**config.mk**
```make
export PLATFORM = ihp-sg13g2
export DESIGN_NAME = alu_step_sequencer
export DESIGN_NICKNAME = d
export VERILOG_FILES = /design/src/rtl/alu_step_sequencer.sv
export SDC_FILE = /design/constraint.sdc
export NUM_CORES = 1
export LEC_CHECK = 0
export ABC_AREA = 0
export BUFFER_PORTS_ARGS = -buffer_cell sg13g2_buf_2
export CORE_MARGIN = 25
export CORE_UTILIZATION = 47
export DETAILED_ROUTE_END_ITERATION = 12
export GPL_TIMING_DRIVEN = 0
export PLACE_DENSITY_LB_ADDON = 0.15
export REMOVE_ABC_BUFFERS = 1
export SETUP_SLACK_MARGIN = 0.02
export SYNTH_ARGS = -nofsm -noshare
export SYNTH_HDL_FRONTEND = slang
export SYNTH_SLANG_ARGS = --single-unit
```
**constraint.sdc**
```tcl
create_clock -name Clock -period 1 [get_ports Clock]
set_input_delay 0.05 -clock Clock [delete_from_list [all_inputs] [get_ports Clock]]
set_output_delay 0.05 -clock Clock [all_outputs]
set_load 0.01 [all_outputs]
```
**src/rtl/alu_step_sequencer.sv**
```systemverilog
`default_nettype none
// ============================================================================
//  Module      : alu_step_sequencer
//  Description : Control-step sequencer for a single-bus datapath. It walks
//                fetch (T0..T2, with T1W memory wait), decodes the latched
//                opcode, then runs the register-to-register ALU steps
//                (T3..T5, and T6 for wide MUL/DIV results). All control
//                outputs are registered and decoded from the next state, so
//                each output is high for exactly the cycle of its state.
//  Revision    : 1.0 - initial release
// ----------------------------------------------------------------------------
//  Ports
//    Clock        in   system clock
//    Clear_n      in   asynchronous active-low reset
//    Run          in   start request, only looked at in IDLE
//    Mem_ready    in   memory read data valid (sampled in T1/T1W)
//    IR           in   instruction register contents [DATA_W]
//    PCout..HIin  out  one-bit datapath control strobes
//    Busy         out  high in every state except IDLE
//    Done         out  one-cycle pulse in the IDLE cycle after completion
//    Illegal      out  one-cycle pulse for an undefined opcode
//    Rout, Rin    out  one-hot register drive / load selects [REG_N]
//    alu_op       out  opcode presented to the ALU (T4 only, else 0)
//  Configuration
//    ALU_STEP_MULDIV_EN  when defined, MUL (0x0F) and DIV (0x10) are legal
//                        and use T5 (LO load) plus T6 (HI load).
// ============================================================================
module alu_step_sequencer #(
   parameter int DATA_W = 32,
   parameter int OPC_W  = 5,
   parameter int REG_N  = 16
) (
   input  logic              Clock,
   input  logic              Clear_n,
   input  logic              Run,
   input  logic              Mem_ready,
   input  logic [DATA_W-1:0] IR,
   output logic              PCout,
   output logic              MARin,
   output logic              IncPC,
   output logic              Zin,
   output logic              Zlowout,
   output logic              Zhighout,
   output logic              PCin,
   output logic              Read,
   output logic              MDRin,
   output logic              MDRout,
   output logic              IRin,
   output logic              Yin,
   output logic              LOin,
   output logic              HIin,
   output logic              Busy,
   output logic              Done,
   output logic              Illegal,
   output logic [REG_N-1:0]  Rout,
   output logic [REG_N-1:0]  Rin,
   output logic [OPC_W-1:0]  alu_op
);

   localparam int RSEL_W = (REG_N > 1) ? $clog2(REG_N) : 1;
   localparam int RA_MSB = DATA_W - 1 - OPC_W;
   localparam int RB_MSB = RA_MSB - RSEL_W;
   localparam int RC_MSB = RB_MSB - RSEL_W;

   localparam logic [OPC_W-1:0] OP_ADD = OPC_W'(8'h03);
   localparam logic [OPC_W-1:0] OP_SUB = OPC_W'(8'h04);
   localparam logic [OPC_W-1:0] OP_AND = OPC_W'(8'h05);
   localparam logic [OPC_W-1:0] OP_OR  = OPC_W'(8'h06);
   localparam logic [OPC_W-1:0] OP_SHR = OPC_W'(8'h07);
   localparam logic [OPC_W-1:0] OP_SHL = OPC_W'(8'h08);
   localparam logic [OPC_W-1:0] OP_ROR = OPC_W'(8'h09);
   localparam logic [OPC_W-1:0] OP_ROL = OPC_W'(8'h0A);
`ifdef ALU_STEP_MULDIV_EN
   localparam logic [OPC_W-1:0] OP_MUL = OPC_W'(8'h0F);
   localparam logic [OPC_W-1:0] OP_DIV = OPC_W'(8'h10);
`endif

   typedef enum logic [3:0] {
      IDLE = 4'd0,
      T0   = 4'd1,
      T1   = 4'd2,
      T1W  = 4'd3,
      T2   = 4'd4,
      T3   = 4'd5,
      T4   = 4'd6,
      T5   = 4'd7,
      T6   = 4'd8,
      ILL  = 4'd9
   } state_t;

   typedef struct packed {
      logic pc_out;
      logic mar_in;
      logic inc_pc;
      logic z_in;
      logic z_lowout;
`ifdef ALU_STEP_MULDIV_EN
      logic z_highout;
      logic lo_in;
      logic hi_in;
`endif
      logic pc_in;
      logic read;
      logic mdr_in;
      logic mdr_out;
      logic ir_in;
      logic y_in;
      logic busy;
      logic done;
      logic illegal;
   } ctl_t;

   // Instruction fields taken straight from IR; only consumed while in T2.
   logic [OPC_W-1:0]  w_ir_opc;
   logic [RSEL_W-1:0] w_ir_ra;
   logic [RSEL_W-1:0] w_ir_rb;
   logic [RSEL_W-1:0] w_ir_rc;
   logic              unused_ir;

   assign w_ir_opc  = IR[DATA_W-1 -: OPC_W];
   assign w_ir_ra   = IR[RA_MSB -: RSEL_W];
   assign w_ir_rb   = IR[RB_MSB -: RSEL_W];
   assign w_ir_rc   = IR[RC_MSB -: RSEL_W];
   assign unused_ir = ^IR;

   state_t            state_q, state_d;
   logic              armed_q;
   logic [OPC_W-1:0]  opc_q, opc_d;
   logic [RSEL_W-1:0] ra_q, ra_d;
   logic [RSEL_W-1:0] rb_q, rb_d;
   logic [RSEL_W-1:0] rc_q, rc_d;
`ifdef ALU_STEP_MULDIV_EN
   logic              muldiv_q, muldiv_d;
`endif
   ctl_t              ctl_q, ctl_d;
   logic [REG_N-1:0]  rout_q, rout_d;
   logic [REG_N-1:0]  rin_q, rin_d;
   logic [OPC_W-1:0]  alu_op_q, alu_op_d;

   function automatic logic [REG_N-1:0] dec_onehot(input logic [RSEL_W-1:0] sel);
      logic [REG_N-1:0] v;
      v = '0;
      for (int i = 0; i < REG_N; i++) begin
         if (sel == RSEL_W'(i)) v[i] = 1'b1;
      end
      return v;
   endfunction

   function automatic logic opc_legal(input logic [OPC_W-1:0] op);
      logic ok;
      case (op)
         OP_ADD, OP_SUB, OP_AND, OP_OR,
         OP_SHR, OP_SHL, OP_ROR, OP_ROL: ok = 1'b1;
`ifdef ALU_STEP_MULDIV_EN
         OP_MUL, OP_DIV:                 ok = 1'b1;
`endif
         default:                        ok = 1'b0;
      endcase
      return ok;
   endfunction

   // armed_q holds IDLE for one edge after reset release so the first edge
   // following an asynchronous deassertion never launches an instruction.
   always_ff @(posedge Clock or negedge Clear_n) begin
      if (!Clear_n) begin
         state_q  <= IDLE;
         armed_q  <= 1'b0;
         opc_q    <= '0;
         ra_q     <= '0;
         rb_q     <= '0;
         rc_q     <= '0;
`ifdef ALU_STEP_MULDIV_EN
         muldiv_q <= 1'b0;
`endif
         ctl_q    <= '0;
         rout_q   <= '0;
         rin_q    <= '0;
         alu_op_q <= '0;
      end else begin
         state_q  <= state_d;
         armed_q  <= 1'b1;
         opc_q    <= opc_d;
         ra_q     <= ra_d;
         rb_q     <= rb_d;
         rc_q     <= rc_d;
`ifdef ALU_STEP_MULDIV_EN
         muldiv_q <= muldiv_d;
`endif
         ctl_q    <= ctl_d;
         rout_q   <= rout_d;
         rin_q    <= rin_d;
         alu_op_q <= alu_op_d;
      end
   end

   always_comb begin
      state_d  = state_q;
      opc_d    = opc_q;
      ra_d     = ra_q;
      rb_d     = rb_q;
      rc_d     = rc_q;
`ifdef ALU_STEP_MULDIV_EN
      muldiv_d = muldiv_q;
`endif
      ctl_d    = '0;
      rout_d   = '0;
      rin_d    = '0;
      alu_op_d = '0;

      // ---------------- next state ----------------
      case (state_q)
         IDLE: if (Run && armed_q) state_d = T0;
         T0:   state_d = T1;
         T1:   state_d = Mem_ready ? T2 : T1W;
         T1W:  if (Mem_ready) state_d = T2;
         T2: begin
            // Fields are captured here so later steps ignore IR changes.
            opc_d    = w_ir_opc;
            ra_d     = w_ir_ra;
            rb_d     = w_ir_rb;
            rc_d     = w_ir_rc;
`ifdef ALU_STEP_MULDIV_EN
            muldiv_d = (w_ir_opc == OP_MUL) || (w_ir_opc == OP_DIV);
`endif
            state_d  = opc_legal(w_ir_opc) ? T3 : ILL;
         end
         T3:   state_d = T4;
         T4:   state_d = T5;
`ifdef ALU_STEP_MULDIV_EN
         T5:   state_d = muldiv_q ? T6 : IDLE;
`else
         T5:   state_d = IDLE;
`endif
         T6:   state_d = IDLE;
         ILL:  state_d = IDLE;
         default: state_d = IDLE;
      endcase

      // ---------------- outputs of the state being entered ----------------
      ctl_d.busy = (state_d != IDLE);
      case (state_d)
         T0: begin
            ctl_d.pc_out = 1'b1;
            ctl_d.mar_in = 1'b1;
            ctl_d.inc_pc = 1'b1;
            ctl_d.z_in   = 1'b1;
         end
         T1: begin
            ctl_d.z_lowout = 1'b1;
            ctl_d.pc_in    = 1'b1;
            ctl_d.read     = 1'b1;
            ctl_d.mdr_in   = 1'b1;
         end
         T1W: begin
            // PC was already loaded in T1; only the memory read is held.
            ctl_d.read   = 1'b1;
            ctl_d.mdr_in = 1'b1;
         end
         T2: begin
            ctl_d.mdr_out = 1'b1;
            ctl_d.ir_in   = 1'b1;
         end
         T3: begin
            rout_d     = dec_onehot(rb_d);
            ctl_d.y_in = 1'b1;
         end
         T4: begin
            rout_d     = dec_onehot(rc_d);
            ctl_d.z_in = 1'b1;
            alu_op_d   = opc_d;
         end
         T5: begin
            ctl_d.z_lowout = 1'b1;
`ifdef ALU_STEP_MULDIV_EN
            if (muldiv_d) ctl_d.lo_in = 1'b1;
            else          rin_d       = dec_onehot(ra_d);
`else
            rin_d = dec_onehot(ra_d);
`endif
         end
         T6: begin
`ifdef ALU_STEP_MULDIV_EN
            ctl_d.z_highout = 1'b1;
            ctl_d.hi_in     = 1'b1;
`endif
         end
         ILL: ctl_d.illegal = 1'b1;
         default: ;
      endcase

      // Done marks the IDLE cycle reached from a completed instruction only;
      // the ILL path returns to IDLE without it.
      ctl_d.done = (state_d == IDLE) && ((state_q == T5) || (state_q == T6));
   end

   assign PCout    = ctl_q.pc_out;
   assign MARin    = ctl_q.mar_in;
   assign IncPC    = ctl_q.inc_pc;
   assign Zin      = ctl_q.z_in;
   assign Zlowout  = ctl_q.z_lowout;
   assign PCin     = ctl_q.pc_in;
   assign Read     = ctl_q.read;
   assign MDRin    = ctl_q.mdr_in;
   assign MDRout   = ctl_q.mdr_out;
   assign IRin     = ctl_q.ir_in;
   assign Yin      = ctl_q.y_in;
   assign Busy     = ctl_q.busy;
   assign Done     = ctl_q.done;
   assign Illegal  = ctl_q.illegal;
`ifdef ALU_STEP_MULDIV_EN
   assign Zhighout = ctl_q.z_highout;
   assign LOin     = ctl_q.lo_in;
   assign HIin     = ctl_q.hi_in;
`else
   assign Zhighout = 1'b0;
   assign LOin     = 1'b0;
   assign HIin     = 1'b0;
`endif
   assign Rout     = rout_q;
   assign Rin      = rin_q;
   assign alu_op   = alu_op_q;

endmodule
`default_nettype wire
```
==> flow_metrics.py, run 1 <==
metrics = {
    "status": {
        "outcome": "finished with violations",
        "failed_checks": "max-fanout violations, negative setup slack",
    },
    "timing": {
        "setup_violations": 31,
        "holdWs_ps": 116.6,
        "fmax_mhz": 873.7,
        "tightest_slew_ps": 235.1,
        "hold_viol": 0,
        "skew_ps": 4.425,
        "period_share_pct": 114.5,
        "fin_crit_ps": 1145,
        "max_slew_margin_pct": 90.62,
        "rsz0062_at_grt": "true",
        "drv_fanout": 1,
        "slew_violations": 0,
        "worst_slack_ps": -144.6,
        "finalSetupTns_ps": -2181,
    },
    "logic_synthesis": {
        "yosysWarnings": 1,
        "ys_seq_area_share_pct": 63.70,
        "syn_area_sq_um": 5153,
        "synth_area_leaders": "dfrbpq_1 (64%), mux2_1 (6.3%), nor3_1 (3.7%), nor2_1 (3.4%), and2_1 (3.3%)",
        "yosysTopAreaCellShare_pct": 63.70,
        "ys_seq_elements": 67,
        "postSynthAreaPerCell_sq_um": 20.29,
        "ys.flop_type": "dfrbpq_1",
        "netlist-cell-type-count": 29,
        "yosysTopAreaCell": "dfrbpq_1",
        "synth_cells": 254,
    },
    "final_layout": {
        "fin_util_pct": 67.43,
        "final_common_cell": "buf_2",
        "nets": 435,
        "n_antenna_cell": 0,
        "instances_no_fill": 410,
        "drive_gt1_share_pct": 35.61,
        "layout_common_cells": "buf_2 (77), dfrbpq_1 (64), buf_1 (30)",
        "area_delta_synth_final_pct": 39.12,
    },
    "floorplanning": {
        "die_area_sq_um": 23930,
        "fp.dieW_um": 154.7,
        "die_h_um": 154.7,
        "tapCellCount": 0,
        "io_pins": 90,
        "core_sq_um": 10630,
        "rows": 27,
        "start_util_pct": 48.47,
    },
    "global_routing": {
        "grt_antenna_before_repair": 0,
        "grt_overflow": 0,
        "grt_use_total_pct": 6.138,
        "grt_pass1_wl_um": 16050,
        "first_global_vias": 2272,
        "grt_max_degree": 17,
    },
    "worst_setup_path": {
        "crit_path_start": "Illegal",
        "cp_data_arrival_time_ps": 1340,
        "crit_buf_inv": 3,
        "rr_worst_depth": 7,
        "endpoint": "Rout[2]",
        "crit_slowest_cell": "mux4_1",
        "r2r-start": "Illegal",
        "critPathTopFamily": "simple AND/OR/NAND/NOR gates",
        "startpoint_type": "register",
        "slowest_delay_ps": 210,
        "cp-end-kind": "register",
        "path_cells": "buf_8 -> nand2b_2 -> buf_8 -> or2_2 -> buf_1 -> mux4_1 -> nor3_1",
        "rrSetupSlack_ps": -140,
        "path_depth": 7,
        "crit_fanout": 5,
        "critPathKind": "reg2reg",
        "reg2reg_to": "Rout[2]",
        "cpMostUsedCell": "buf_8",
        "worstPathRequired_ps": 1190,
    },
    "placement": {
        "detailed_place_hpwl_um": 7535,
        "gp_congestion": 0.5312,
        "dp_cells": 337,
        "io_buffers": 71,
    },
    "drt": {
        "dr_wl_metal4_um": 252,
        "top_layer": "Metal4",
        "drt-total-wl_um": 10890,
        "first_iter_violations": 117,
        "drtAntennaViolNets": 0,
        "firstDrtPassIters": 4,
        "avgRoutedWirePerCell_um": 26.56,
        "wl_metal3_um": 4480,
        "drcViolationCount": 0,
        "via_per_inst": 5.444,
        "vias": 2232,
        "wl_metal2_um": 6158,
    },
    "power_and_ir_drop": {
        "p_leak_nw": 273.5,
        "power_density_nw_per_um2": 1266,
        "peakVddDrop_mv": 15.42,
        "total_power_w": 0.009072,
    },
    "worst_hold_path": {
        "hp-class": "in2reg",
    },
    "clock_tree": {
        "ctsHtreeMaxLevel": 4,
        "cts_buffer_depth": 2,
        "cts_buffers": 17,
        "clk_latency_ps": 330,
        "clock_sinks": 67,
        "path_clk_slew_ps": 30,
        "cts_root_buf": "buf_4",
        "cts_tree": "done",
    },
    "run": {
        "maxCapViolCount": 0,
    },
}
==> where the power goes <==
group	switching (W)	total (W)	internal [W]
Combinational	0.00117	0.00245	0.00128
Sequential	0.000231	0.00462	0.00439
Clock	0.000758	0.00200	0.00124
==> sequential cells by signal, summed over array words and instances, names as in the netlist, 3 cells and up <==
name / flops
Rin: 16
Rout: 16
alu_op: 5
opc_q: 5
ra_q: 4
rc_q: 4
rb_q: 3
state_q: 3
==> cell type report <==
type	count	area [sq um]
fillers	493	3462
tie cells	4	29.03
clock inverters	13	70.76
clock buffers	17	391.9
inverters	8	45.36
repair buffers	140	1530
multi-input cells	161	1814
flip-flops and latches	67	3288
==> what timing repair did <==
action                                 4_1_cts  5_1_grt
setup endpoints to repair                   59       47
hold buffers                                19        0
endpoints found under the hold margin       30        0
resized for setup                           41       28
pin swaps                                   16       11
setup buffers                               14       12
==> routing by layer <==
metal / global-route usage, % / vias up
Metal2: 16.42 / 990
Metal4: 0 / 0
Metal3: 9.000 / 42
Metal5: 0 / -
Metal1: - / 1200
==> kinds of logic after synthesis <==
logic type | count (synthesis) | share of synthesized area, %
AND/OR/NAND/NOR | 121 | 20.85
buffers and inverters | 24 | 3.592
AO/OA/AOI/OAI | 19 | 3.483
flip-flops | 67 | 63.70
multiplexers | 20 | 7.817
XOR/XNOR | 1 | 0.2817
other | 2 | 0.2817
==> tightest hold or removal path: stages <==
cell	delay (ps)
buf_2	60
xnor2_1	160
nand3b_1	110
inv_1	30
==> synth_stat cells, types with 6 or more instances <==
| master | count |
|---|---|
| dfrbpq_1 | 67 |
| nor2_1 | 24 |
| nor3_1 | 21 |
| and2_1 | 19 |
| mux2_1 | 18 |
| nand2_1 | 16 |
| buf_1 | 11 |
| nor2b_1 | 10 |
| o21ai_1 | 9 |
| inv_1 | 8 |
| or2_1 | 8 |
| nand2b_1 | 7 |
| a21oi_1 | 6 |
==> how the worst min path moves through the flow <==
stage | startpoint | to | depth (start not counted)
6_report | IR[30] | Yin | 4
2_1_floorplan | Clear_n | Busy | 0
5_1_grt | IR[30] | Yin | 4
4_1_cts | IR[30] | Yin | 4
3_5_place_dp | IR[15] | rc_q[0] | 2
3_3_place_gp | IR[16] | rc_q[1] | 2
==> metrics by stage <==
step	area, sq um	setup WS, ps
finish	7169	-144.6
detailed placement	5859	-445.6
global placement	5670	-790.7
CTS	6922	-138.3
global route	7169	-192.9
floorplan	5026	-377.9
Power figures use the tool's default switching activity.
==> inputs of run 2 (changes only) <==
--- a/config.mk
+++ b/config.mk
@@ -8,7 +8,8 @@
 export ABC_AREA = 0
 export BUFFER_PORTS_ARGS = -buffer_cell sg13g2_buf_2
 export CORE_MARGIN = 25
-export CORE_UTILIZATION = 47
+export CORE_UTILIZATION = 48
+export CTS_BUF_LIST = sg13g2_buf_2 sg13g2_buf_4 sg13g2_buf_8
 export DETAILED_ROUTE_END_ITERATION = 12
 export GPL_TIMING_DRIVEN = 0
 export PLACE_DENSITY_LB_ADDON = 0.15
==> flow_metrics.py, run 2 (same netlist as run 1, synthesis figures left out) <==
metrics = {
    "worst_setup_path": {
        "worstPathRequired_ps": 1200,
        "critPathKind": "reg2reg",
        "cp_data_arrival_time_ps": 1330,
        "cp-end-kind": "register",
        "crit_fanout": 4,
        "startpoint_type": "register",
    },
    "final_layout": {
        "fill_cells": 460,
        "seqCellArea_sq_um": 3288,
        "final_common_cell": "buf_2",
        "multi_input_area_sq_um": 1818,
        "area_delta_synth_final_pct": 40.28,
        "fin_util_pct": 68.95,
        "n_antenna_cell": 0,
        "nets": 439,
        "layout_common_cells": "buf_2 (77), dfrbpq_1 (64), buf_1 (35)",
        "drive_gt1_share_pct": 35.27,
    },
    "drt": {
        "avgRoutedWirePerCell_um": 25.93,
        "first_iter_violations": 126,
        "vias": 2270,
        "drtAntennaViolNets": 0,
        "via_per_inst": 5.483,
        "drt-total-wl_um": 10730,
        "drcViolationCount": 0,
        "firstDrtPassIters": 4,
    },
    "power_and_ir_drop": {
        "total_power_w": 0.009160,
        "pwr-share-comb_pct": 27.8,
        "swShare_pct": 23.57,
        "clkPwrFrac_pct": 21.9,
        "peakVddDrop_mv": 16.57,
        "p_leak_nw": 266.3,
        "sequentialPowerShare_pct": 50.2,
        "switchingPower_w": 0.002159,
        "power_density_nw_per_um2": 1267,
        "p_int_w": 0.007002,
    },
    "worst_hold_path": {
        "hp-class": "in2async",
    },
    "clock_tree": {
        "clock_sinks": 67,
        "cts_tree": "done",
        "cts_buffer_depth": 2,
        "ctsHtreeMaxLevel": 4,
        "path_clk_slew_ps": 30,
        "clk_latency_ps": 340,
        "cts_buffers": 17,
        "cts_root_buf": "buf_4",
    },
    "timing": {
        "slew_violations": 0,
        "hold_viol": 0,
        "fin_crit_ps": 1121,
        "skew_ps": 7.941,
        "rsz0062_at_grt": "true",
        "drv_fanout": 1,
        "fmax_mhz": 892.3,
        "period_share_pct": 112.1,
        "worst_slack_ps": -120.7,
        "tightest_slew_ps": 246.7,
        "setup_violations": 36,
        "max_slew_margin_pct": 90.16,
    },
    "status": {
        "failed_checks": "max-fanout violations, negative setup slack",
        "outcome": "finished with violations",
    },
    "floorplanning": {
        "die_area_sq_um": 23600,
        "start_util_pct": 49.15,
        "die_h_um": 153.6,
        "tapCellCount": 0,
        "io_pins": 90,
        "fp.dieW_um": 153.6,
        "rows": 27,
        "core_sq_um": 10480,
    },
    "placement": {
        "gp_congestion": 0.5271,
        "io_buffers": 71,
        "detailed_place_hpwl_um": 7638,
    },
    "run": {
        "maxCapViolCount": 0,
    },
    "global_routing": {
        "grt_antenna_before_repair": 0,
        "grt_use_total_pct": 6.285,
        "grt_max_degree": 17,
        "grt_overflow": 0,
        "first_global_vias": 2292,
        "grt_pass1_wl_um": 16010,
    },
}
run 2: final timing paths:
kind / startpoint / end / slack [ps] / depth (start not counted)
max: state_q[2] / Rout[13] / -120 / 7
min: Clear_n / ra_q[2] / 60 / 2
max reg2reg: state_q[2] / Rout[13] / -120 / 7
min reg2reg: armed_q / IncPC / 290 / 2
max in group asynchronous: Clear_n / Rin[4] / 220 / 5
min in group Clock: IR[30] / Yin / 100 / 4
run 2: layout make-up:
type / count / area share [%]
Clock buffer: 17 / 5.422
Inverter: 8 / 0.6275
Tie cell: 4 / 0.4016
Sequential cell: 67 / 45.48
Multi-Input combinational cell: 161 / 25.15
Clock inverter: 13 / 0.9789
Timing Repair Buffer: 144 / 21.94
run 2: metrics by stage:
step                setup slack (ps)  TNS, ps  cell area (sq um)  hold WS, ps  std cells
global placement              -784.8   -30440               5670        242.5        311
finish                        -120.7    -1774               7229        56.66        414
global route                  -171.9    -4240               7229        56.83        414
floorplan                     -377.9   -10950               5026        147.0        240
CTS                           -143.4    -2195               7014        57.25        401
detailed placement            -500.1   -20020               5844        242.7        335
run 2: repair_timing:
| item | 4_1_cts | 5_1_grt |
|---|---|---|
| hold endpoints to repair | 29 | 0 |
| setup buffers | 17 | 14 |
| pin swaps | 17 | 6 |
| resized for setup | 54 | 18 |
| hold buffers | 19 | 0 |
| cloned | 0 | 0 |
| endpoints found under the setup margin | 62 | 46 |
run 2: critical path, stage by stage (launching register included):
cell,delay [ps]
dfrbpq_2,210
buf_8,80
nand2b_2,60
buf_8,90
or2_2,180
mux4_1,210
buf_2,110
nor3_2,60
run 2: routing by layer:
| metal | up-vias | global-route usage [%] | wire, um |
|---|---|---|---|
| Metal5 | - | 0 | 0 |
| Metal4 | 0 | 0 | 180 |
| Metal3 | 36 | 9.524 | 4547 |
| Metal2 | 1023 | 16.42 | 6005 |
| Metal1 | 1211 | - | - |
run 2: power groups by stage:
stage	Clock (W)	Sequential (W)	Combinational (W)
after floorplan	0	0.00470	0.00106
after global placement	0	0.00474	0.00156
after detailed placement	0	0.00462	0.00178
after CTS	0.00205	0.00460	0.00226
after global routing	0.00217	0.00465	0.00276
final	0.00201	0.00460	0.00255
